The PDK used here is ASAP7 with modified .lib files: the timing, capacitance and power values were changed, while the .lef, .gds and wire RC files are unchanged. All results below are for the modified .lib, and differ from what the original PDK gives.

$ cat config.mk
export PLATFORM = asap7
export DESIGN_NAME = ftdi_spi_rx_flat
export DESIGN_NICKNAME = d
export VERILOG_FILES = /design/src/rtl/ftdi_spi_rx_if.sv /design/src/rtl/ftdi_spi_rx.sv /design/src/flat_wrapper.sv
export SDC_FILE = /design/constraint.sdc
export NUM_CORES = 1
export LEC_CHECK = 0
export ABC_AREA = 1
export BUFFER_PORTS_ARGS = -buffer_cell BUFx3_ASAP7_75t_R
export CAP_MARGIN = 10
export CORE_ASPECT_RATIO = 1.4
export CORE_MARGIN = 1.5
export CORE_UTILIZATION = 40
export CORNER = TC
export DETAILED_ROUTE_END_ITERATION = 10
export GPL_ROUTABILITY_DRIVEN = 1
export PLACE_DENSITY = 0.58
export SYNTH_ARGS = -nofsm -noshare
export SYNTH_HDL_FRONTEND = slang
export SYNTH_SLANG_ARGS = --single-unit
export TC_NLDM_LIB_FILES = /design/modified/asap7sc7p5t_AO_RVT_TT_nldm_211120.lib /design/modified/asap7sc7p5t_INVBUF_RVT_TT_nldm_220122.lib /design/modified/asap7sc7p5t_OA_RVT_TT_nldm_211120.lib /design/modified/asap7sc7p5t_SIMPLE_RVT_TT_nldm_211120.lib /design/modified/asap7sc7p5t_SEQ_RVT_TT_nldm_220123.lib
$ cat constraint.sdc
# times in ps, capacitances in fF
create_clock -name clk -period 510 [get_ports clk]
set_input_delay 76.5 -clock clk [delete_from_list [all_inputs] [get_ports clk]]
set_output_delay 76.5 -clock clk [all_outputs]
set_load 3 [all_outputs]
$ cat src/rtl/ftdi_spi_rx_if.sv
// Byte stream from the FTDI SPI capture FIFO to the downstream consumer.
// Each byte carries its D/C tag and moves on a valid/ready handshake.
interface ftdi_spi_rx_if;
  logic [7:0] m_data;
  logic       m_dc;
  logic       m_valid;
  logic       m_ready;

  modport master (output m_data, output m_dc, output m_valid, input m_ready);
  modport slave  (input m_data, input m_dc, input m_valid, output m_ready);
endinterface

$ cat src/rtl/ftdi_spi_rx.sv
// Captures the FTDI MPSSE SPI stream (mode 0, MSB first) into D/C-tagged bytes.
// Bytes are buffered in a first-word-fall-through FIFO drained over valid/ready.
module ftdi_spi_rx #(
  parameter int FIFO_DEPTH  = 16,
  parameter int SYNC_STAGES = 2
) (
  input  logic                          clk,
  input  logic                          resn,
  input  logic                          spi_sclk,
  input  logic                          spi_mosi,
  input  logic                          spi_cs_n,
  input  logic                          spi_dc,
  ftdi_spi_rx_if.master                 m_if,
  output logic [$clog2(FIFO_DEPTH):0]   fill,
  output logic                          overflow,
  output logic                          frame_err
);

  localparam int              AW      = $clog2(FIFO_DEPTH);
  localparam logic [AW:0]     DEPTH_C = (AW+1)'(FIFO_DEPTH);

  logic [SYNC_STAGES-1:0] sclk_sync_r;
  logic [SYNC_STAGES-1:0] mosi_sync_r;
  logic [SYNC_STAGES-1:0] cs_sync_r;
  logic [SYNC_STAGES-1:0] dc_sync_r;
  logic                   sclk_prev_r;
  logic                   cs_prev_r;

  logic                   s_sclk;
  logic                   s_mosi;
  logic                   s_cs_n;
  logic                   s_dc;

  logic [2:0]             bitcnt_r;
  logic [6:0]             shift_r;
  logic                   frame_err_r;

  logic [8:0]             mem_r [FIFO_DEPTH];
  logic [AW-1:0]          wr_ptr_r;
  logic [AW-1:0]          rd_ptr_r;
  logic [AW:0]            fill_r;
  logic                   m_valid_r;
  logic                   overflow_r;

  logic                   sclk_rise_s;
  logic                   cs_rise_s;
  logic                   push_s;
  logic [8:0]             push_word_s;
  logic                   pop_s;
  logic                   push_ok_s;
  logic [AW:0]            fill_nxt_s;

  assign s_sclk = sclk_sync_r[SYNC_STAGES-1];
  assign s_mosi = mosi_sync_r[SYNC_STAGES-1];
  assign s_cs_n = cs_sync_r[SYNC_STAGES-1];
  assign s_dc   = dc_sync_r[SYNC_STAGES-1];

  // Input synchronisers plus one extra stage of SCLK/CS history for edge detection
  always_ff @(posedge clk or negedge resn) begin
    if (!resn) begin
      sclk_sync_r <= {SYNC_STAGES{1'b0}};
      mosi_sync_r <= {SYNC_STAGES{1'b0}};
      cs_sync_r   <= {SYNC_STAGES{1'b1}};
      dc_sync_r   <= {SYNC_STAGES{1'b0}};
      sclk_prev_r <= 1'b0;
      cs_prev_r   <= 1'b1;
    end else begin
      sclk_sync_r <= {sclk_sync_r[SYNC_STAGES-2:0], spi_sclk};
      mosi_sync_r <= {mosi_sync_r[SYNC_STAGES-2:0], spi_mosi};
      cs_sync_r   <= {cs_sync_r[SYNC_STAGES-2:0], spi_cs_n};
      dc_sync_r   <= {dc_sync_r[SYNC_STAGES-2:0], spi_dc};
      sclk_prev_r <= s_sclk;
      cs_prev_r   <= s_cs_n;
    end
  end

  // Edge qualification and the byte/tag formed on the eighth qualified edge
  always_comb begin
    sclk_rise_s = s_sclk & ~sclk_prev_r & ~s_cs_n;
    cs_rise_s   = s_cs_n & ~cs_prev_r;
    push_s      = sclk_rise_s & (bitcnt_r == 3'd7);
    push_word_s = {s_dc, shift_r, s_mosi};
  end

  // Deserialiser: CS high parks the bit counter, so every frame starts at bit 0
  always_ff @(posedge clk or negedge resn) begin
    if (!resn) begin
      bitcnt_r    <= 3'd0;
      shift_r     <= 7'd0;
      frame_err_r <= 1'b0;
    end else begin
      frame_err_r <= cs_rise_s & (bitcnt_r != 3'd0);
      if (s_cs_n) begin
        bitcnt_r <= 3'd0;
      end else if (sclk_rise_s) begin
        shift_r  <= {shift_r[5:0], s_mosi};
        bitcnt_r <= bitcnt_r + 3'd1;
      end
    end
  end

  // FIFO control: a pop in the same cycle frees a slot for the incoming byte
  always_comb begin
    pop_s      = m_valid_r & m_if.m_ready;
    push_ok_s  = push_s & ((fill_r != DEPTH_C) | pop_s);
    fill_nxt_s = fill_r;
    case ({push_ok_s, pop_s})
      2'b10:   fill_nxt_s = fill_r + (AW+1)'(1'b1);
      2'b01:   fill_nxt_s = fill_r - (AW+1)'(1'b1);
      default: fill_nxt_s = fill_r;
    endcase
  end

  // FIFO storage, pointers and registered status
  always_ff @(posedge clk or negedge resn) begin
    if (!resn) begin
      for (int i = 0; i < FIFO_DEPTH; i++) begin
        mem_r[i] <= 9'd0;
      end
      wr_ptr_r   <= {AW{1'b0}};
      rd_ptr_r   <= {AW{1'b0}};
      fill_r     <= {(AW+1){1'b0}};
      m_valid_r  <= 1'b0;
      overflow_r <= 1'b0;
    end else begin
      if (push_ok_s) begin
        mem_r[wr_ptr_r] <= push_word_s;
        wr_ptr_r        <= wr_ptr_r + AW'(1'b1);
      end
      if (pop_s) begin
        rd_ptr_r <= rd_ptr_r + AW'(1'b1);
      end
      fill_r    <= fill_nxt_s;
      m_valid_r <= (fill_nxt_s != {(AW+1){1'b0}});
      if (push_s & ~push_ok_s) begin
        overflow_r <= 1'b1;
      end
    end
  end

  assign m_if.m_data  = mem_r[rd_ptr_r][7:0];
  assign m_if.m_dc    = mem_r[rd_ptr_r][8];
  assign m_if.m_valid = m_valid_r;
  assign fill         = fill_r;
  assign overflow     = overflow_r;
  assign frame_err    = frame_err_r;

endmodule
$ cat src/flat_wrapper.sv
// flat-port wrapper written by rule: the top's interface ports become plain ports
module ftdi_spi_rx_flat 
#(
  parameter int FIFO_DEPTH  = 16,
  parameter int SYNC_STAGES = 2
)
  (clk, resn, spi_sclk, spi_mosi, spi_cs_n, spi_dc, fill, overflow, frame_err, m_if_m_data, m_if_m_dc, m_if_m_valid, m_if_m_ready);
  ftdi_spi_rx_if m_if_i ();
  input  logic clk;
  input  logic resn;
  input  logic spi_sclk;
  input  logic spi_mosi;
  input  logic spi_cs_n;
  input  logic spi_dc;
  output logic [$clog2(FIFO_DEPTH):0] fill;
  output logic overflow;
  output logic frame_err;
  output wire logic [$bits(m_if_i.m_data)-1:0] m_if_m_data;
  output wire logic [$bits(m_if_i.m_dc)-1:0] m_if_m_dc;
  output wire logic [$bits(m_if_i.m_valid)-1:0] m_if_m_valid;
  input wire logic [$bits(m_if_i.m_ready)-1:0] m_if_m_ready;
  assign m_if_m_data = m_if_i.m_data;
  assign m_if_m_dc = m_if_i.m_dc;
  assign m_if_m_valid = m_if_i.m_valid;
  assign m_if_i.m_ready = m_if_m_ready;
  ftdi_spi_rx #(.FIFO_DEPTH(FIFO_DEPTH), .SYNC_STAGES(SYNC_STAGES)) u_core (.clk(clk), .resn(resn), .spi_sclk(spi_sclk), .spi_mosi(spi_mosi), .spi_cs_n(spi_cs_n), .spi_dc(spi_dc), .m_if(m_if_i), .fill(fill), .overflow(overflow), .frame_err(frame_err));
endmodule
$ cat asap7_excerpts/config.mk
# Some lines of asap7/config.mk
# The design's config.mk overrides what is set with ?=.
export DONT_USE_CELLS          = *x1p*_ASAP7* *xp*_ASAP7*
export DONT_USE_CELLS          += SDF* ICG*
export PLACE_DENSITY ?= 0.60
export MIN_ROUTING_LAYER       ?= M2
export MIN_CLK_ROUTING_LAYER   ?= M4
export MAX_ROUTING_LAYER       ?= M7
$ cat asap7_excerpts/tech.lef
# Some lines of asap7/lef/asap7_tech_1x_201209.lef
LAYER M2
  TYPE ROUTING ;
  DIRECTION HORIZONTAL ;
  WIDTH 0.018 ;
  PITCH 0.045 0.036 ;
END M2
LAYER M3
  TYPE ROUTING ;
  DIRECTION VERTICAL ;
  PITCH 0.036 ;
  WIDTH 0.018 ;
END M3
LAYER M4
  TYPE ROUTING ;
  DIRECTION HORIZONTAL ;
  PITCH 0.048 ;
  WIDTH 0.024 ;
END M4
LAYER M5
  TYPE ROUTING ;
  DIRECTION VERTICAL ;
  PITCH 0.048 ;
  WIDTH 0.024 ;
END M5
LAYER M6
  TYPE ROUTING ;
  DIRECTION HORIZONTAL ;
  PITCH 0.064 ;
  WIDTH 0.032 ;
END M6
LAYER M7
  TYPE ROUTING ;
  DIRECTION VERTICAL ;
  PITCH 0.064 ;
  WIDTH 0.032 ;
  TYPE ROUTING ;
  DIRECTION VERTICAL ;
END M7
# Some lines of asap7/lef/asap7sc7p5t_28_R_1x_220121a.lef
SITE asap7sc7p5t
  CLASS CORE ;
  SIZE 0.054 BY 0.270 ;
END asap7sc7p5t
$ cat asap7_excerpts/setRC.tcl
# Some lines of asap7/setRC.tcl
# kohm/um and fF/um, for estimates until the routed wires are extracted.
set_layer_rc -layer M2 -resistance 4.62311E-02 -capacitance 1.84542E-01
set_layer_rc -layer M3 -resistance 3.63251E-02 -capacitance 1.53955E-01
set_layer_rc -layer M4 -resistance 2.03083E-02 -capacitance 1.89434E-01
set_layer_rc -layer M5 -resistance 1.93005E-02 -capacitance 1.71593E-01
set_layer_rc -layer M6 -resistance 1.18619E-02 -capacitance 1.76146E-01
set_layer_rc -layer M7 -resistance 1.25311E-02 -capacitance 1.47030E-01
set_wire_rc -signal -resistance 3.23151E-02 -capacitance 1.73323E-01
set_wire_rc -clock -resistance 5.13971E-02 -capacitance 1.44549E-01
$ cat asap7_excerpts/modified/cells.lib
/* Modified .lib (not the original ASAP7 values) */
/* Excerpt of the modified library that the flow read. Cells: for some kinds of gate, the type with
   the most instances after synthesis of the first run. Some cells of the worst setup path after
   synthesis of the first run are included. Some of that path's arcs have their delay table, with
   only the index points near the path's slews and loads. Of an arc's conditions, only those that
   set its delay on the path are kept. Further tables are examples, with their first few index
   points only. Units and nominal conditions, the same in each file, are given once. Everything else
   is left out. */
/* /design/modified/asap7sc7p5t_AO_RVT_TT_nldm_211120.lib (modified) */
library (asap7sc7p5t_AO_RVT_TT_nldm_211120) {
  delay_model : table_lookup;
  capacitive_load_unit (1,ff);
  leakage_power_unit : "1pW";
  time_unit : "1ps";
  voltage_unit : "1V";
  nom_voltage : 0.7;
  lu_table_template (delay_template_7x7_x1) {
    variable_1 : input_net_transition;
    variable_2 : total_output_net_capacitance;
  }
  power_lut_template (power_template_7x7_x1) {
    variable_1 : input_transition_time;
    variable_2 : total_output_net_capacitance;
  }
  cell (AO21x1_ASAP7_75t_R) {
    area : 0.08748;
    leakage_power () {
      value : 191.706;
    }
    pin (Y) {
      direction : output;
      function : "(A1 * A2) + (B)";
      max_capacitance : 46.08;
      internal_power () {
        related_pin : "B";
        when : "(!A1 * !A2)";
        rise_power (power_template_7x7_x1) {
          index_1 ("5, 10");
          index_2 ("0.72, 1.44");
          values ( \
            "0.0869219, 0.0904084", \
            "0.0833443, 0.0866338" \
          );
        }
      }
    }
    pin (A1) {
      direction : input;
      capacitance : 0.544905;
    }
    pin (A2) {
      direction : input;
      capacitance : 0.55862;
    }
    pin (B) {
      direction : input;
      capacitance : 0.559322;
    }
  }
  cell (AOI211x1_ASAP7_75t_R) {
    area : 0.17496;
    pin (Y) {
      direction : output;
      function : "(!A1 * !B * !C) + (!A2 * !B * !C)";
      max_capacitance : 46.08;
      timing () {
        related_pin : "A1";
        timing_sense : negative_unate;
        timing_type : combinational;
        cell_fall (delay_template_7x7_x1) {
          index_1 ("20, 40, 80");
          index_2 ("0.72, 1.44");
          values ( \
            "14.0835, 17.4797", \
            "17.3174, 21.0273", \
            "22.2355, 26.7812" \
          );
        }
      }
    }
    pin (A1) {
      direction : input;
      capacitance : 0.804925;
    }
    pin (A2) {
      direction : input;
      capacitance : 0.886957;
    }
    pin (B) {
      direction : input;
      capacitance : 0.863059;
    }
    pin (C) {
      direction : input;
      capacitance : 0.944906;
    }
  }
}
/* /design/modified/asap7sc7p5t_INVBUF_RVT_TT_nldm_220122.lib (modified) */
library (asap7sc7p5t_INVBUF_RVT_TT_nldm_211120) {
  lu_table_template (delay_template_7x7_x1) {
    variable_1 : input_net_transition;
    variable_2 : total_output_net_capacitance;
  }
  cell (BUFx2_ASAP7_75t_R) {
    area : 0.0729;
    leakage_power () {
      value : 211.46;
    }
    pin (Y) {
      direction : output;
      function : "A";
      max_capacitance : 92.16;
      timing () {
        related_pin : "A";
        timing_sense : positive_unate;
        timing_type : combinational;
        cell_rise (delay_template_7x7_x1) {
          index_1 ("5, 10");
          index_2 ("1.44, 2.88, 5.76");
          values ( \
            "12.8543, 15.371, 19.9061", \
            "14.2036, 16.6675, 21.2857" \
          );
        }
      }
    }
    pin (A) {
      direction : input;
      capacitance : 0.464823;
    }
  }
  cell (INVx1_ASAP7_75t_R) {
    area : 0.04374;
    leakage_power () {
      value : 65.9949;
    }
    pin (Y) {
      direction : output;
      function : "!A";
      max_capacitance : 46.08;
      timing () {
        related_pin : "A";
        timing_sense : negative_unate;
        timing_type : combinational;
        cell_rise (delay_template_7x7_x1) {
          index_1 ("40, 80");
          index_2 ("0.72, 1.44, 2.88");
          values ( \
            "21.1814, 27.9431, 38.1187", \
            "28.4631, 37.9665, 52.2999" \
          );
        }
      }
    }
    pin (A) {
      direction : input;
      capacitance : 0.607529;
    }
  }
}
/* /design/modified/asap7sc7p5t_OA_RVT_TT_nldm_211120.lib (modified) */
library (asap7sc7p5t_OA_RVT_TT_nldm_211120) {
  lu_table_template (delay_template_7x7_x1) {
    variable_1 : input_net_transition;
    variable_2 : total_output_net_capacitance;
  }
  cell (OA21x2_ASAP7_75t_R) {
    area : 0.10206;
    leakage_power () {
      value : 288.072;
    }
    pin (Y) {
      direction : output;
      function : "(A1 * B) + (A2 * B)";
      max_capacitance : 92.16;
      timing () {
        related_pin : "A1";
        timing_sense : positive_unate;
        timing_type : combinational;
        cell_rise (delay_template_7x7_x1) {
          index_1 ("5, 10, 20");
          index_2 ("1.44, 2.88, 5.76");
          values ( \
            "23.5591, 27.6782, 34.8276", \
            "25.2578, 29.3741, 36.5147", \
            "28.9551, 33.009, 40.1621" \
          );
        }
      }
    }
    pin (A1) {
      direction : input;
      capacitance : 0.377185;
    }
    pin (A2) {
      direction : input;
      capacitance : 0.397726;
    }
    pin (B) {
      direction : input;
      capacitance : 0.389405;
    }
  }
}
/* /design/modified/asap7sc7p5t_SIMPLE_RVT_TT_nldm_211120.lib (modified) */
library (asap7sc7p5t_SIMPLE_RVT_TT_nldm_211120) {
  lu_table_template (delay_template_7x7_x1) {
    variable_1 : input_net_transition;
    variable_2 : total_output_net_capacitance;
  }
  power_lut_template (power_template_7x7_x1) {
    variable_1 : input_transition_time;
    variable_2 : total_output_net_capacitance;
  }
  cell (AND2x2_ASAP7_75t_R) {
    area : 0.08748;
    leakage_power () {
      value : 179.743;
    }
    pin (Y) {
      direction : output;
      function : "(A * B)";
      max_capacitance : 92.16;
      timing () {
        related_pin : "A";
        timing_sense : positive_unate;
        timing_type : combinational;
        cell_rise (delay_template_7x7_x1) {
          index_1 ("5, 10, 20");
          index_2 ("1.44, 2.88, 5.76");
          values ( \
            "21.1913, 25.099, 31.8882", \
            "22.5123, 26.4082, 33.2235", \
            "25.0299, 28.9191, 35.717" \
          );
        }
      }
    }
    pin (A) {
      direction : input;
      capacitance : 0.352828;
    }
    pin (B) {
      direction : input;
      capacitance : 0.384215;
    }
  }
  cell (FAx1_ASAP7_75t_R) {
    area : 0.20412;
    leakage_power () {
      value : 258.871;
    }
    pin (CON) {
      direction : output;
      function : "(!A * !B) + (!A * !CI) + (!B * !CI)";
      max_capacitance : 46.08;
      timing () {
        related_pin : "CI";
        timing_sense : negative_unate;
        timing_type : combinational;
        when : "(A * !B)";
        cell_fall (delay_template_7x7_x1) {
          index_1 ("20, 40, 80");
          index_2 ("1.44, 2.88, 5.76");
          values ( \
            "33.1747, 45.3168, 68.9851", \
            "42.4408, 54.5742, 78.528", \
            "55.4102, 71.5766, 98.072" \
          );
        }
      }
    }
    pin (SN) {
      direction : output;
      function : "(A * B * !CI) + (A * !B * CI) + (!A * B * CI) + (!A * !B * !CI)";
      max_capacitance : 46.08;
    }
    pin (A) {
      direction : input;
      capacitance : 1.58946;
    }
    pin (B) {
      direction : input;
      capacitance : 1.73714;
    }
    pin (CI) {
      direction : input;
      capacitance : 1.30018;
    }
  }
  cell (NAND2x1_ASAP7_75t_R) {
    area : 0.08748;
    leakage_power () {
      value : 164.224;
    }
    pin (Y) {
      direction : output;
      function : "(!A) + (!B)";
      max_capacitance : 46.08;
      timing () {
        related_pin : "A";
        timing_sense : negative_unate;
        timing_type : combinational;
        cell_rise (delay_template_7x7_x1) {
          index_1 ("40, 80");
          index_2 ("0.72, 1.44");
          values ( \
            "20.6916, 24.5607", \
            "28.3155, 33.8021" \
          );
        }
      }
    }
    pin (A) {
      direction : input;
      capacitance : 0.990183;
    }
    pin (B) {
      direction : input;
      capacitance : 0.990331;
    }
  }
  cell (NOR2x1_ASAP7_75t_R) {
    area : 0.08748;
    leakage_power () {
      value : 122.274;
    }
    pin (Y) {
      direction : output;
      function : "(!A * !B)";
      max_capacitance : 46.08;
      internal_power () {
        related_pin : "B";
        rise_power (power_template_7x7_x1) {
          index_1 ("5, 10");
          index_2 ("0.72, 1.44, 2.88");
          values ( \
            "0.31019, 0.316269, 0.320638", \
            "0.300356, 0.30971, 0.312305" \
          );
        }
      }
    }
    pin (A) {
      direction : input;
      capacitance : 0.650884;
    }
    pin (B) {
      direction : input;
      capacitance : 0.661167;
    }
  }
  cell (NOR3x1_ASAP7_75t_R) {
    area : 0.16038;
    pin (Y) {
      direction : output;
      function : "(!A * !B * !C)";
      max_capacitance : 46.08;
      timing () {
        related_pin : "A";
        timing_sense : negative_unate;
        timing_type : combinational;
        cell_fall (delay_template_7x7_x1) {
          index_1 ("20, 40");
          index_2 ("1.44, 2.88");
          values ( \
            "18.5314, 24.2699", \
            "24.199, 31.6396" \
          );
        }
      }
    }
    pin (A) {
      direction : input;
      capacitance : 0.855296;
    }
    pin (B) {
      direction : input;
      capacitance : 0.830837;
    }
    pin (C) {
      direction : input;
      capacitance : 0.80288;
    }
  }
  cell (OR3x1_ASAP7_75t_R) {
    area : 0.08748;
    leakage_power () {
      value : 180.779;
    }
    pin (Y) {
      direction : output;
      function : "(A) + (B) + (C)";
      max_capacitance : 46.08;
      timing () {
        related_pin : "A";
        timing_sense : positive_unate;
        timing_type : combinational;
        cell_rise (delay_template_7x7_x1) {
          index_1 ("5, 10, 20");
          index_2 ("0.72, 1.44, 2.88");
          values ( \
            "17.6953, 21.7654, 29.5003", \
            "19.9239, 23.9864, 31.7335", \
            "23.7477, 27.82, 35.5756" \
          );
        }
      }
    }
    pin (A) {
      direction : input;
      capacitance : 0.490952;
    }
    pin (B) {
      direction : input;
      capacitance : 0.459041;
    }
    pin (C) {
      direction : input;
      capacitance : 0.459279;
    }
  }
  cell (TIEHIx1_ASAP7_75t_R) {
    area : 0.04374;
    leakage_power () {
      value : 1.52569;
    }
    pin (H) {
      direction : output;
      function : "1";
    }
  }
  cell (XOR2x2_ASAP7_75t_R) {
    area : 0.16038;
    leakage_power () {
      value : 277.582;
    }
    pin (Y) {
      direction : output;
      function : "(A * !B) + (!A * B)";
      max_capacitance : 92.16;
      timing () {
        related_pin : "A";
        timing_sense : positive_unate;
        timing_type : combinational;
        when : "!B";
        cell_rise (delay_template_7x7_x1) {
          index_1 ("5, 10, 20");
          index_2 ("1.44, 2.88");
          values ( \
            "25.533, 29.8633", \
            "26.8701, 31.1975", \
            "29.3494, 33.6566" \
          );
        }
      }
    }
    pin (A) {
      direction : input;
      capacitance : 0.598544;
    }
    pin (B) {
      direction : input;
      capacitance : 0.63182;
    }
  }
}
/* /design/modified/asap7sc7p5t_SEQ_RVT_TT_nldm_220123.lib (modified) */
library (asap7sc7p5t_SEQ_RVT_TT_nldm_220123) {
  lu_table_template (delay_template_7x7) {
    variable_1 : input_net_transition;
    variable_2 : total_output_net_capacitance;
  }
  power_lut_template (passive_power_template_7x1) {
    variable_1 : input_transition_time;
  }
  cell (DFFASRHQNx1_ASAP7_75t_R) {
    area : 0.37908;
    leakage_power () {
      value : 297.212;
    }
    pin (QN) {
      direction : output;
      function : "IQN";
      max_capacitance : 46.08;
      timing () {
        related_pin : "CLK";
        timing_sense : non_unate;
        timing_type : rising_edge;
        cell_fall (delay_template_7x7) {
          index_1 ("5, 10");
          index_2 ("1.44, 2.88, 5.76, 11.52");
          values ( \
            "59.877, 69.2326, 83.0647, 105.328", \
            "61.6536, 71.0138, 84.8457, 107.114" \
          );
        }
      }
    }
    pin (CLK) {
      direction : input;
      capacitance : 0.379577;
      internal_power () {
        when : "(!D * !RESETN * !SETN * !QN)";
        rise_power (passive_power_template_7x1) {
          index_1 ("5, 10, 20");
          values ( \
            "0.234972, 0.232415, 0.228121" \
          );
        }
      }
    }
    pin (D) {
      direction : input;
      capacitance : 0.460577;
    }
    pin (RESETN) {
      direction : input;
      capacitance : 0.606628;
    }
    pin (SETN) {
      direction : input;
      capacitance : 0.885149;
    }
    ff (IQN,IQNN) {
      clear : "!SETN";
      clocked_on : "CLK";
      next_state : "!D";
      preset : "!RESETN";
    }
  }
}
# results with the modified .lib
Word level (Yosys, flattened, before mapping)

Cells that the tools add are included.

Register bits after elaboration: 180
Bits in latches: 0
RAM bits: 0
Bits in read-only memories: 0
Input port bits: 7
Output and inout port bits: 17
Logic and storage cells: 71
Memories kept: 0

$add $sub $neg: 5
$mul: 0
Div/mod/pow operators: 0
Magnitude comparators: 3
Equality and inequality tests: 4
Shift operators: 0
Multiplexer cells: 9
Bitwise operators: 15
Reduce and logical (&&, ||, !) cells: 5

Operator list:

| kind                | number |
|---|---|
| $bwmux 144          | 1 |
| $bmux 9 s4          | 1 |
| $demux 9 s4         | 1 |
| $mux 9              | 3 |
| $ge 5x5->1 const B  | 2 |
| $not 4->5           | 2 |
| $pmux 5 s2          | 1 |
| $add 4x1->4 const B | 2 |
| $and 1x1->1         | 8 |
| $mux 3              | 2 |
| $add 5x1->5 const B | 1 |
| $lt 5x1->1 const B  | 1 |
| $ne 5x5->1 const B  | 1 |
| $reduce_bool 5->1   | 1 |
| $sub 5x1->5 const B | 1 |
| $not 1->1           | 4 |
| $add 3x1->3 const B | 1 |
| $eq 3x3->1 const B  | 1 |
| $reduce_bool 3->1   | 1 |
| $eq 2x1->1 const B  | 1 |
| $eq 2x2->1 const B  | 1 |
| $reduce_and 2->1    | 1 |
| $reduce_bool 2->1   | 1 |
| $logic_and 1x1->1   | 1 |
| $or 1x1->1          | 1 |

Depth between registers and ports, before layout

Gate-level depths: netlist of the first run.

Depth after elaboration: 8
Depth in mapped cells: 10
Gate-level depth less buffers: 10

Worst setup path before layout of the first run

OpenSTA, ideal clock, no wires.

Kind: register to register
From: register u_core.cs_sync_r[1]
To: register u_core.m_valid_r (netlist: u_core.m_if.m_valid)
Library setup time: 27.1 ps
Arrival time: 364.7 ps
Required time: 482.9 ps
Setup slack: 118.2 ps
Stages on the path, launching flop included: 10
Path buffers: 0
Clock period less this slack: 391.8 ps
Path through: DFFASRHQNx1 -> INVx2 -> NOR3x1 -> AOI21x1 -> FAx1 -> INVx1 -> FAx1 -> NAND2x1 -> AOI211x1 -> NAND3x1

Word-level cells in the longest chain between the ends: 7
Elaborated cells on any way between the ends: 8
Those cells by class: eq/ne: 2; mux: 1; bitwise: 4; reduce/logical: 1

Ends and longest elaborated chain:

| element                                  | RTL line           | source |
|---|---|---|
| start, declared                          | ftdi_spi_rx.sv:24  | `logic [SYNC_STAGES-1:0] cs_sync_r;` |
| start signal, assigned                   | ftdi_spi_rx.sv:63  | `cs_sync_r <= {SYNC_STAGES{1'b1}};` |
| start signal, assigned                   | ftdi_spi_rx.sv:70  | `cs_sync_r <= {cs_sync_r[SYNC_STAGES-2:0], spi_cs_n};` |
| $not 1->1 *                              | ftdi_spi_rx.sv:79  | `sclk_rise_s = s_sclk & ~sclk_prev_r & ~s_cs_n;` |
| $and 1x1->1 *                            | ftdi_spi_rx.sv:79  |  |
| $and 1x1->1 *                            | ftdi_spi_rx.sv:81  | `push_s = sclk_rise_s & (bitcnt_r == 3'd7);` |
| $and 1x1->1 *                            | ftdi_spi_rx.sv:105 | `push_ok_s = push_s & ((fill_r != DEPTH_C) \| pop_s);` |
| $eq 2x1->1 or $eq 2x2->1 (tied branches) | ftdi_spi_rx.sv:107 | `case ({push_ok_s, pop_s})` |
| $pmux 5 s2 *                             | ftdi_spi_rx.sv:107 |  |
| $reduce_bool 5->1 *                      | ftdi_spi_rx.sv:134 | `m_valid_r <= (fill_nxt_s != {(AW+1){1'b0}});` |
| end signal, assigned                     | ftdi_spi_rx.sv:134 |  |
| end, declared                            | ftdi_spi_rx.sv:42  | `logic m_valid_r;` |

Every way passes the cells marked *; elsewhere a longest branch is shown, timed or not.
A chain may end at the register's enable or synchronous reset.

Worst setup path after layout of the first run

From: register u_core.rd_ptr_r[1]
To: output m_if_m_data[1]

Word-level cells in the longest chain between the ends: 4

Ends and longest elaborated chain:

| element                                    | RTL line           | source |
|---|---|---|
| start, declared                            | ftdi_spi_rx.sv:40  | `logic [AW-1:0] rd_ptr_r;` |
| start signal, assigned                     | ftdi_spi_rx.sv:121 | `rd_ptr_r <= {AW{1'b0}};` |
| start signal, assigned                     | ftdi_spi_rx.sv:131 | `rd_ptr_r <= rd_ptr_r + AW'(1'b1);` |
| $not 4->5 (implied by the code)            | ftdi_spi_rx.sv:141 | `assign m_if.m_data = mem_r[rd_ptr_r][7:0];` |
| $bmux 9 s4                                 | ftdi_spi_rx.sv:141 |  |
| $mux 9 (implied by the code) (2 in series) | ftdi_spi_rx.sv:141 |  |
| end, declared                              | flat_wrapper.sv:18 | `output wire logic [$bits(m_if_i.m_data)-1:0] m_if_m_data;` |

No other way between the ends. The select of a mux whose other input is x is not followed.

The excerpt's cells in the synthesized netlist of the first run

Instances and area:

| library cell     | number | area (um2) |
|---|---|---|
| AO21x1           | 255    | 22.307 |
| DFFASRHQNx1      | 180    | 68.234 |
| NOR2x1           | 148    | 12.947 |
| INVx1            | 49     | 2.143 |
| NAND2x1          | 48     | 4.199 |
| OA21x2           | 41     | 4.184 |
| BUFx2            | 35     | 2.552 |
| AND2x2           | 7      | 0.612 |
| OR3x1            | 7      | 0.612 |
| XOR2x2           | 6      | 0.962 |
| AOI211x1         | 4      | 0.700 |
| NOR3x1           | 3      | 0.481 |
| FAx1             | 2      | 0.408 |
| TIEHIx1          | 1      | 0.044 |
| other types (16) | 94     | 10.425 |
| total            | 880    | 130.812 |

Cell delays on the worst setup path before layout of the first run

OpenSTA, ideal clock, no wires.

Kind: register to register
Clock arrival at the launching flip-flop: 0.0 ps

Arcs:

| library cell | arc       | edge in and out | input transition (ps) | fanout | load capacitance (fF) | cell delay (ps) |
|---|---|---|---|---|---|---|
| DFFASRHQNx1  | CLK -> QN | rise -> fall    | 0.0                   | 2      | 3.65                  | 71.2 |
| INVx2        | A -> Y    | fall -> rise    | 44.3                  | 4      | 2.14                  | 24.4 |
| NOR3x1       | A -> Y    | rise -> fall    | 27.7                  | 4      | 2.49                  | 25.4 |
| AOI21x1      | A2 -> Y   | fall -> rise    | 37.7                  | 5      | 6.08                  | 31.6 |
| FAx1         | CI -> CON | rise -> fall    | 49.9                  | 3      | 1.78                  | 48.8 |
| INVx1        | A -> Y    | fall -> rise    | 64.8                  | 1      | 1.30                  | 32.5 |
| FAx1         | CI -> SN  | rise -> fall    | 37.5                  | 1      | 0.95                  | 72.8 |
| NAND2x1      | A -> Y    | fall -> rise    | 54.1                  | 2      | 1.18                  | 26.2 |
| AOI211x1     | A1 -> Y   | rise -> fall    | 26.9                  | 1      | 1.29                  | 18.0 |
| NAND3x1      | A -> Y    | fall -> rise    | 23.7                  | 1      | 0.46                  | 13.9 |

Arrival time: 364.7 ps
Required time: 482.9 ps
Setup slack: 118.2 ps

# results with the modified .lib
==> results of run 1 <==
[how the worst max path moves through the flow]
stage	startpoint	endpoint	slack, ps	cells past startpoint
final	u_core.rd_ptr_r[1]	m_if_m_data[1]	40	7
after global routing	u_core.rd_ptr_r[1]	m_if_m_data[1]	16	7
after CTS	u_core.rd_ptr_r[1]	m_if_m_data[6]	38	7
after detailed placement	u_core.cs_sync_r[1]	u_core.m_if.m_valid	96	9
after global placement	m_if_m_ready	u_core.m_if.m_valid	100	9
after floorplan	u_core.cs_sync_r[1]	u_core.m_if.m_valid	118	9
[cells in the final DEF (no fill, tap or decap), types with 2 or more instances in the layout]
cell type / synthesis / layout
OAI21x1: 19 / 19
AO21x1: 255 / 255
BUFx3: 6 / 38
DFFASRHQNx1: 180 / 180
AOI211x1: 4 / 4
OA211x2: 10 / 10
FAx1: 2 / 2
INVx1: 49 / 48
BUFx8: 0 / 3
OA22x2: 4 / 4
OR3x1: 7 / 7
OA21x2: 41 / 41
NOR3x1: 3 / 3
NAND3x1: 2 / 2
BUFx16f: 0 / 3
AOI21x1: 9 / 9
AO32x1: 2 / 2
NAND2x1: 48 / 48
INVx2: 14 / 16
INVx4: 3 / 5
INVx3: 2 / 6
AND3x1: 7 / 7
NOR2x1: 148 / 148
AND2x2: 7 / 7
NOR2x2: 5 / 5
BUFx10: 0 / 16
XOR2x2: 6 / 6
TIEHIx1: 1 / 180
[worst max-delay path, delay by kind of cell, from the launching register on]
family / cells / cell delay (ps)
simple gates: 1 / 50
compound gates: 3 / 83
flops: 1 / 89
buf+inv: 3 / 106
[final cells by class]
type,instances,area share (%)
inverters,68,2.29
repair buffers,39,2.34
clock buffers,24,3.33
multi-input cells,582,37.1
clock inverters,8,0.424
well taps,156,3.07
tie cells,180,5.32
flip-flops and latches,180,46.1
[power by group through the flow]
stage | registers [mW] | clock network, mW | logic [mW]
6_report | 0.347 | 0.352 | 0.552
3_5_place_dp | 0.353 | 0 | 0.556
3_3_place_gp | 0.353 | 0 | 0.556
5_1_grt | 0.348 | 0.368 | 0.580
2_1_floorplan | 0.344 | 0 | 0.442
4_1_cts | 0.347 | 0.356 | 0.556
[registers in the layout, indices dropped and copies added, names as in the netlist]
register / flops
u_core.m_if.m_valid: 1
u_core.overflow: 1
u_core.cs_prev_r: 1
u_core.dc_sync_r: 2
u_core.sclk_sync_r: 2
u_core.shift_r: 7
u_core.frame_err: 1
u_core.fill: 5
u_core.wr_ptr_r: 4
u_core.mosi_sync_r: 2
u_core.bitcnt_r: 3
u_core.rd_ptr_r: 4
u_core.mem_r: 144
u_core.cs_sync_r: 2
u_core.sclk_prev_r: 1
[synthesized netlist by cell type]
cell / instances / share of area (%)
AND2x2: 7 / 0.47
AND2x4: 1 / 0.11
AND3x1: 7 / 0.47
AO21x1: 255 / 17
AO32x1: 2 / 0.18
AOI211x1: 4 / 0.53
AOI21x1: 9 / 0.80
BUFx2: 35 / 2.0
BUFx3: 6 / 0.40
BUFx6f: 8 / 0.89
DFFASRHQNx1: 180 / 52
FAx1: 2 / 0.31
INVx1: 49 / 1.6
INVx2: 14 / 0.62
INVx3: 2 / 0.11
INVx4: 3 / 0.20
NAND2x1: 48 / 3.2
NAND3x1: 2 / 0.25
NAND3x2: 1 / 0.22
NOR2x1: 148 / 9.9
NOR2x2: 5 / 0.56
NOR3x1: 3 / 0.37
OA211x2: 10 / 0.89
OA21x2: 41 / 3.2
OA22x2: 4 / 0.45
OAI21x1: 19 / 1.7
OR3x1: 7 / 0.47
TIEHIx1: 1 / 0.033
XNOR2x2: 1 / 0.12
XOR2x2: 6 / 0.74
[routing by layer]
metal	share of wire, %	track usage, %	up-vias
M1	-	-	3110
M2	36	16.4	4875
M3	56	17.8	358
M4	5.4	1.52	43
M5	1.9	1.94	0
M6	0	0	0
M7	0	0	-
[metrics by stage]
step	util, %	hold WS [ps]	std cells
after floorplan	-	49.0	1059
after global placement	44.4	50.8	1205
after detailed placement	44.4	50.9	1205
after CTS	46.1	8.47	1237
after global routing	46.1	4.69	1237
final	46.1	10.7	1237
[cell families (layout without fill, tap and decap cells)]
group           after synthesis  after routing  synth area share, %
compound gates              344            344                 24.8
simple gates                229            229                 16.0
buf+inv                     117            139                 5.82
xor+xnor                      7              7                0.858
flops                       180            180                 52.2
other cells                   1            180               0.0334
fa+ha+maj                     2              2                0.312
==> flow_summary.json, run 1 <==
{
  "vias": 8386,
  "grt_use_total_pct": 7.80,
  "htreeDepth": 4,
  "dpl_cell_area_um2": 142,
  "m2Wirelength_mm": 1.04,
  "startpoint_type": "flip-flop",
  "grt_overflow": 0,
  "yosysWarningCount": 1,
  "multi_input_area_um2": 54.9,
  "hold_depth": 1,
  "ant_nets": 0,
  "r2r_end": "u_core.m_if.m_valid",
  "m3_wirelength_mm": 1.60,
  "final.period_utilization_pct": 92.2,
  "outcome": "finished clean",
  "wl_m4_um": 155,
  "fp.dieArea_um2": 446,
  "rrSetupSlack_ps": 103,
  "syn_area_um2": 131,
  "cts_buffers": 17,
  "clkTransAtPathRegs_ps": 13,
  "reg2regPathDepth": 9,
  "crit_path_frequent_cell": "BUFx3",
  "start_util_pct": 40.8,
  "p_per_area_nw_per_um2": 8450,
  "worst_pin_slew_ps": 215,
  "rows": 78,
  "pwr-share-seq_pct": 27.8,
  "wl_per_cell_um": 2.30,
  "synth_seq_cells": 180,
  "coreArea_um2": 321,
  "setup_ws_ps": 39.5,
  "ys_seq_area_share_pct": 52.2,
  "final_area_um2": 148,
  "num_io_pins": 24,
  "fillCellCount": 1663,
  "cts_tree": "done",
  "irDropWorstVdd_uv": 4200,
  "drive_above_1_share_pct": 15.4,
  "layout.nets": 1077,
  "area_delta_synth_final_pct": 13.1,
  "dp_slack_ps": 95.9,
  "crit_chain": "NOR2x2 > INVx1 > BUFx3 > OA21x2 > OA211x2 > OAI21x1 > BUFx3",
  "setup_viol": 0,
  "clk_path_buf_depth": 2,
  "finalSetupTns_ps": 0,
  "pwr-share-clk_pct": 28.1,
  "min_to": "u_core.sclk_sync_r[0]",
  "cp.required_ps": 434,
  "power_mw": 1.25,
  "postCtsHoldBufs": 0,
  "grt_max_degree": 91,
  "critPathArrivalTime_ps": 394,
  "critPathSlowestCell": "DFFASRHQNx1",
  "reg2reg_from": "u_core.cs_sync_r[1]",
  "rsz0062_at_grt": "no",
  "slew_headroom_pct": 32.7,
  "die_w_um": 18.3,
  "first_pass_iters": 4,
  "cts.sinks": 180,
  "switchingPower_mw": 0.446,
  "final-hold-violation-count": 0,
  "cellLeakagePower_nw": 145,
  "endpoint_kind": "output pin",
  "maxSlewViolCount": 0,
  "cap_violations": 0,
  "path_class": "reg -> out",
  "internal_power_mw": 0.805,
  "numPortBuffers": 23,
  "yosysUniqueCellTypes": 30,
  "hold_path.class": "in -> reg",
  "wl_mm": 2.85,
  "insertion_delay_ps": 62,
  "critical_path.max_stage_delay_ps": 89,
  "avgViaCountPerCell": 6.78,
  "min_from": "spi_sclk",
  "swShare_pct": 35.7,
  "drc": 0,
  "pwr-share-comb_pct": 44.1,
  "die_y_um": 24.4,
  "dp_hpwl_mm": 1.94,
  "synth.avg_cell_area_um2": 0.149,
  "diodes": 0,
  "clock_skew_ps": 4.58,
  "grt_pass1_vias": 7366,
  "fmax_mhz": 2130,
  "synthCells": 880,
  "gp_congestion": 0.578,
  "finalCriticalPeriod_ps": 470,
  "drt-initial-drc-count": 179,
  "cts_resized": 0,
  "cts-root-buf": "BUFx4",
  "post-cts-setup-buffers": 0,
  "final-seq-area_um2": 68.2,
  "crit_fanout": 13,
  "grt_pass1_wl_mm": 4.30
}
No activity file was read; power rests on OpenSTA's default activity.
==> run 2, diff against run 1 <==
--- a/config.mk
+++ b/config.mk
@@ -14,6 +14,8 @@
 export CORNER = TC
 export DETAILED_ROUTE_END_ITERATION = 10
 export GPL_ROUTABILITY_DRIVEN = 1
+export GPL_TIMING_DRIVEN = 1
+export MAX_ROUTING_LAYER = M5
 export PLACE_DENSITY = 0.58
 export SYNTH_ARGS = -nofsm -noshare
 export SYNTH_HDL_FRONTEND = slang
# results with the modified .lib
==> run 2 against run 1 <==
Against the previous run:
- clock power shrank 11%
- count of clock-buffer cells in the layout shrank 5
- setup slack lost 1.5 ps
- wire length shrank 0.53%
- final cell count is the same
==> flow_summary.json, run 2 (synthesized netlist as in run 1, its figures left out) <==
{
  "clk_path_buf_depth": 2,
  "critPathArrivalTime_ps": 395,
  "avgViaCountPerCell": 6.73,
  "cp.required_ps": 434,
  "diodes": 0,
  "die_y_um": 24.4,
  "finalCriticalPeriod_ps": 472,
  "start_util_pct": 40.8,
  "wl_per_cell_um": 2.29,
  "final-hold-violation-count": 0,
  "first_pass_iters": 3,
  "ant_nets": 0,
  "dp_slack_ps": 97.2,
  "clock_skew_ps": 4.57,
  "grt_pass1_wl_mm": 4.34,
  "endpoint_kind": "output pin",
  "final.period_utilization_pct": 92.5,
  "path_class": "reg -> out",
  "critical_path.max_stage_delay_ps": 89,
  "reg2regPathDepth": 9,
  "p_per_area_nw_per_um2": 8240,
  "final_area_um2": 147,
  "coreArea_um2": 321,
  "grt_overflow": 0,
  "irDropWorstVdd_uv": 4890,
  "most-common-layout-cells": "AO21x1, DFFASRHQNx1, TIEHIx1",
  "switchingPower_mw": 0.448,
  "power_mw": 1.21,
  "cts_resized": 0,
  "postCtsHoldBufs": 0,
  "grt_use_total_pct": 10.2,
  "crit_path_frequent_cell": "BUFx3",
  "largest-register": "u_core.mem_r",
  "cts_buffers": 17,
  "cap_violations": 0,
  "pwr-share-seq_pct": 28.6,
  "drc": 0,
  "dp_cells": 1205,
  "drive_above_1_share_pct": 15.4,
  "worst_pin_slew_ps": 215,
  "clkTransAtPathRegs_ps": 13,
  "crit_fanout": 13,
  "fin_util_pct": 45.9,
  "numPortBuffers": 23,
  "whs_ps": 11.6,
  "dp_hpwl_mm": 1.93,
  "slew_headroom_pct": 32.8,
  "maxSlewViolCount": 0,
  "post-cts-setup-buffers": 0,
  "wl_mm": 2.84,
  "htreeDepth": 4,
  "outcome": "finished clean",
  "fmax_mhz": 2120,
  "swShare_pct": 36.9,
  "startpoint_type": "flip-flop",
  "internal_power_mw": 0.766,
  "layout.nets": 1077,
  "drt-initial-drc-count": 164,
  "rows": 78,
  "fp.dieArea_um2": 446,
  "cellLeakagePower_nw": 143,
  "setup_ws_ps": 38.1,
  "critPathSlowestCell": "DFFASRHQNx1",
  "grt_pass1_vias": 7457,
  "die_w_um": 18.3,
  "area_delta_synth_final_pct": 12.5,
  "gp_congestion": 0.650,
  "r2r_end": "u_core.m_if.m_valid",
  "grt_max_degree": 91,
  "largest_reg_flops": 144,
  "cts_tree": "done",
  "finalNonFillerCells": 1237,
  "pwr-share-comb_pct": 45.7,
  "hold_depth": 1,
  "min_to": "u_core.sclk_sync_r[0]",
  "hold_path.class": "in -> reg",
  "insertion_delay_ps": 61,
  "rsz0062_at_grt": "no",
  "num_io_pins": 24,
  "cts.sinks": 180,
  "vias": 8325,
  "pwr-share-clk_pct": 25.7,
  "setup_viol": 0,
  "final_common_cell": "AO21x1",
  "crit_chain": "NOR2x2 > INVx1 > BUFx3 > OA21x2 > OA211x2 > OAI21x1 > BUFx3",
  "reg2reg_from": "u_core.cs_sync_r[1]",
  "cts-root-buf": "BUFx4",
  "rrSetupSlack_ps": 103,
  "finalSetupTns_ps": 0,
  "min_from": "spi_sclk",
  "dpl_cell_area_um2": 142
}
==> run 2: changes by cell type in the layout (fill, tap and decap cells not counted), sizes merged <==
| cell | before | now |
|---|---|---|
| BUF | 63 | 58 |
| INV | 76 | 81 |
==> run 2: final cells by class <==
| type | count | area [um2] |
|---|---|---|
| Inverter | 68 | 3.38 |
| Tie cell | 180 | 7.87 |
| Fill cell | 1672 | 173 |
| Tap cell | 156 | 4.55 |
| Clock inverter | 13 | 0.919 |
| Sequential cell | 180 | 68.2 |
| Clock buffer | 19 | 3.86 |
| Multi-Input combinational cell | 582 | 54.9 |
| Timing Repair Buffer | 39 | 3.47 |
==> run 2: critical path: cells and delay by family (launching register included) <==
kind,cells,cell delay [ps]
flip-flops,1,89
buffers and inverters,3,107
AND/OR/NAND/NOR,1,50
AO/OA/AOI/OAI,3,85
==> run 2: how the worst max path moves through the flow <==
stage / startpoint / end / cells past startpoint
final: u_core.rd_ptr_r[1] / m_if_m_data[1] / 7
after global routing: u_core.rd_ptr_r[1] / m_if_m_data[6] / 7
after CTS: u_core.rd_ptr_r[1] / m_if_m_data[1] / 7
after detailed placement: u_core.cs_sync_r[1] / u_core.m_if.m_valid / 9
after global placement: m_if_m_ready / u_core.m_if.m_valid / 9
after floorplan: u_core.cs_sync_r[1] / u_core.m_if.m_valid / 9
==> run 2: metal layers <==
metal | part of all wire (%) | wire [um] | GRT usage, %
M2 | 37 | 1060 | 16.7
M3 | 55 | 1550 | 17.3
M4 | 4.8 | 135 | 1.28
M5 | 3.1 | 89 | 2.64
M6 | 0 | 0 | -
M7 | 0 | 0 | -
==> run 2: power by group through the flow <==
stage                     sequential (mW)  combinational [mW]  clock, mW
after floorplan                     0.344               0.442          0
after global placement              0.353               0.556          0
after CTS                           0.347               0.558      0.317
final                               0.347               0.555      0.312
after global routing                0.349               0.581      0.330
after detailed placement            0.353               0.557          0
==> run 3, diff against run 2 <==
--- a/config.mk
+++ b/config.mk
@@ -5,7 +5,6 @@
 export SDC_FILE = /design/constraint.sdc
 export NUM_CORES = 1
 export LEC_CHECK = 0
-export ABC_AREA = 1
 export BUFFER_PORTS_ARGS = -buffer_cell BUFx3_ASAP7_75t_R
 export CAP_MARGIN = 10
 export CORE_ASPECT_RATIO = 1.4
# results with the modified .lib
==> run 3 against run 2 <==
Against the previous run:
- critical path depth up 5
- count of clock-buffer cells in the layout rose by 5
- flip-flop and latch count stayed put
- final cell count increased by 5.3%
- non-clock buffer count increased by 9
- clock skew up 5.9 ps
- total power rose by 12%
- wire length rose by 15%
- first-iteration DRC count grew 21%
- worst hold slack better by 3.7 ps
- setup slack gained 2.9 ps
- highest routed layer unchanged
==> flow_summary.json, run 3 <==
{
  "start_util_pct": 40.6,
  "reg2regPathDepth": 12,
  "final-hold-violation-count": 0,
  "yosysWarningCount": 1,
  "async_flop_share_pct": 100,
  "setup_viol": 0,
  "cellLeakagePower_nw": 181,
  "die_w_um": 19.0,
  "coreArea_um2": 353,
  "grt_max_degree": 90,
  "numPortBuffers": 23,
  "endpoint_kind": "flip-flop",
  "dp_hpwl_mm": 2.10,
  "internal_power_mw": 0.901,
  "m3_wirelength_mm": 1.71,
  "cp.required_ps": 559,
  "grt_pass1_vias": 8675,
  "clk_path_buf_depth": 2,
  "ys_seq_area_share_pct": 47.6,
  "die_y_um": 25.4,
  "most-common-layout-cells": "DFFASRHQNx1, TIEHIx1, AOI21x1",
  "wl_m4_um": 194,
  "p_per_area_nw_per_um2": 8450,
  "area_delta_synth_final_pct": 12.6,
  "cts.sinks": 180,
  "synth_area_leaders": "DFFASRHQNx1, AOI21x1, OA21x2",
  "crit_end": "u_core.m_if.m_valid",
  "grt_overflow": 0,
  "avgViaCountPerCell": 7.43,
  "slew_headroom_pct": 25.9,
  "reg2reg_from": "u_core.bitcnt_r[0]",
  "pwr-share-comb_pct": 37.7,
  "grt_pass1_wl_mm": 4.98,
  "htreeDepth": 4,
  "drive_above_1_share_pct": 27.5,
  "outcome": "finished clean",
  "cts_tree": "done",
  "largest_reg_flops": 144,
  "swShare_pct": 33.8,
  "layout.nets": 1136,
  "post-cts-setup-buffers": 0,
  "synthCells": 972,
  "fp.dieArea_um2": 482,
  "irDropWorstVdd_uv": 5150,
  "finalCriticalPeriod_ps": 469,
  "vias": 9677,
  "pwr-share-clk_pct": 34.7,
  "r2r_end": "u_core.m_if.m_valid",
  "drc": 0,
  "ant_nets": 0,
  "startpoint_type": "flip-flop",
  "dp_slack_ps": 15.9,
  "finalSetupTns_ps": 0,
  "cts_buffers": 17,
  "syn_area_um2": 143,
  "pwr-share-seq_pct": 27.6,
  "crit_fanout": 7,
  "power_mw": 1.36,
  "critPathArrivalTime_ps": 518,
  "clkTransAtPathRegs_ps": 10,
  "synth_top_area_cell": "DFFASRHQNx1",
  "rsz0062_at_grt": "no",
  "final.period_utilization_pct": 92.0,
  "maxSlewViolCount": 0,
  "synth.avg_cell_area_um2": 0.147,
  "fillCellCount": 1801,
  "path_class": "reg -> reg",
  "postCtsHoldBufs": 0,
  "rows": 82,
  "netlist.area_leader.share_pct": 47.6,
  "num_io_pins": 24,
  "wl_mm": 3.25,
  "synthFlopType": "DFFASRHQNx1",
  "diodes": 0,
  "yosysUniqueCellTypes": 33,
  "setup_ws_ps": 40.9,
  "hold_path.class": "in -> reg",
  "first_pass_iters": 4,
  "m2Wirelength_mm": 1.31,
  "wl_per_cell_um": 2.50,
  "synth_seq_cells": 180,
  "cap_violations": 0,
  "synth_most_common_cell": "DFFASRHQNx1",
  "cts-root-buf": "BUFx8",
  "insertion_delay_ps": 59,
  "drt-initial-drc-count": 199,
  "switchingPower_mw": 0.460,
  "rrSetupSlack_ps": 41,
  "gp_congestion": 0.600,
  "worst_pin_slew_ps": 237,
  "cts_resized": 0,
  "grt_use_total_pct": 10.7,
  "clock_skew_ps": 10.5,
  "ys_top_cells_by_count": "DFFASRHQNx1, AOI21x1, OA21x2",
  "largest-register": "u_core.mem_r",
  "startpoint": "u_core.bitcnt_r[0]",
  "fmax_mhz": 2130
}
-- run 3: cell count changes after synthesis, moves of 10 or more --
cell / before / now
OR2x2: 0 / 10
AO21x1: 255 / 31
OA21x2: 41 / 110
INVx2: 14 / 1
NAND2x1: 48 / 76
OA211x2: 10 / 70
OR3x1: 7 / 22
BUFx2: 35 / 89
NOR2x1: 148 / 5
AND3x1: 7 / 61
INVx1: 49 / 84
AND2x2: 7 / 26
AOI21x1: 9 / 155
-- run 3: area by class of cell --
cell class | instances | area (um2) | share of cell area (%)
flip-flops and latches | 180 | 68.2 | 42.3
well taps | 164 | 4.78 | 2.97
clock inverters | 7 | 0.510 | 0.317
repair buffers | 48 | 4.37 | 2.71
clock buffers | 24 | 7.26 | 4.50
tie cells | 180 | 7.87 | 4.88
multi-input cells | 613 | 64.2 | 39.9
inverters | 87 | 3.92 | 2.43
-- run 3: cells by family after synthesis --
logic type / Yosys count / synth area share [%]
adder cells (fa/ha/maj): 2 / 0.285
AND/OR/NAND/NOR: 215 / 13.4
XOR/XNOR: 9 / 1.02
flip-flops: 180 / 47.6
buffers and inverters: 178 / 7.47
other: 1 / 0.0305
AO/OA/AOI/OAI: 387 / 30.2
-- run 3: power groups by stage --
| stage | Combinational [mW] | Sequential (mW) | Clock, mW |
|---|---|---|---|
| 2_1_floorplan | 0.420 | 0.357 | 0 |
| 3_3_place_gp | 0.509 | 0.381 | 0 |
| 3_5_place_dp | 0.508 | 0.381 | 0 |
| 4_1_cts | 0.509 | 0.376 | 0.477 |
| 5_1_grt | 0.538 | 0.378 | 0.489 |
| 6_report | 0.514 | 0.376 | 0.472 |
-- run 3: through the flow --
stage / hold slack [ps] / area, um2 / cells / utilization [%]
finish: 15.3 / 161 / 1303 / 45.7
floorplan: 49.0 / 151 / 1151 / -
detailed placement: 51.3 / 153 / 1269 / 43.4
CTS: 13.7 / 161 / 1300 / 45.6
global placement: 50.7 / 153 / 1269 / 43.4
global route: 11.3 / 161 / 1303 / 45.7
-- run 3: worst max-delay path, cell delays in order, from the launching register on --
cell         delay (ps)
DFFASRHQNx1          63
OR3x1                43
OR4x1                59
NAND2x1              26
INVx4                22
FAx1                 35
BUFx3                22
INVx1                17
FAx1                 46
INVx1                26
OR4x1                48
AND2x2               24
AO221x2              27
-- run 3: worst min-delay path by stage --
stage / from / to / cells past startpoint
6_report: spi_mosi / u_core.mosi_sync_r[0] / 1
5_1_grt: spi_sclk / u_core.sclk_sync_r[0] / 1
4_1_cts: spi_mosi / u_core.mosi_sync_r[0] / 1
3_5_place_dp: u_core.mosi_sync_r[0] / u_core.mosi_sync_r[1] / 1
3_3_place_gp: u_core.mosi_sync_r[0] / u_core.mosi_sync_r[1] / 1
2_1_floorplan: resn / u_core.cs_prev_r / 0
-- run 3: metal layers --
| layer | vias up | global-route usage, % | share of wire (%) |
|---|---|---|---|
| M1 | 3452 | - | - |
| M2 | 5769 | 19.2 | 40 |
| M3 | 426 | 17.5 | 53 |
| M4 | 30 | 1.53 | 6.0 |
| M5 | 0 | 1.67 | 1.2 |
| M6 | 0 | - | 0 |
| M7 | - | - | 0 |
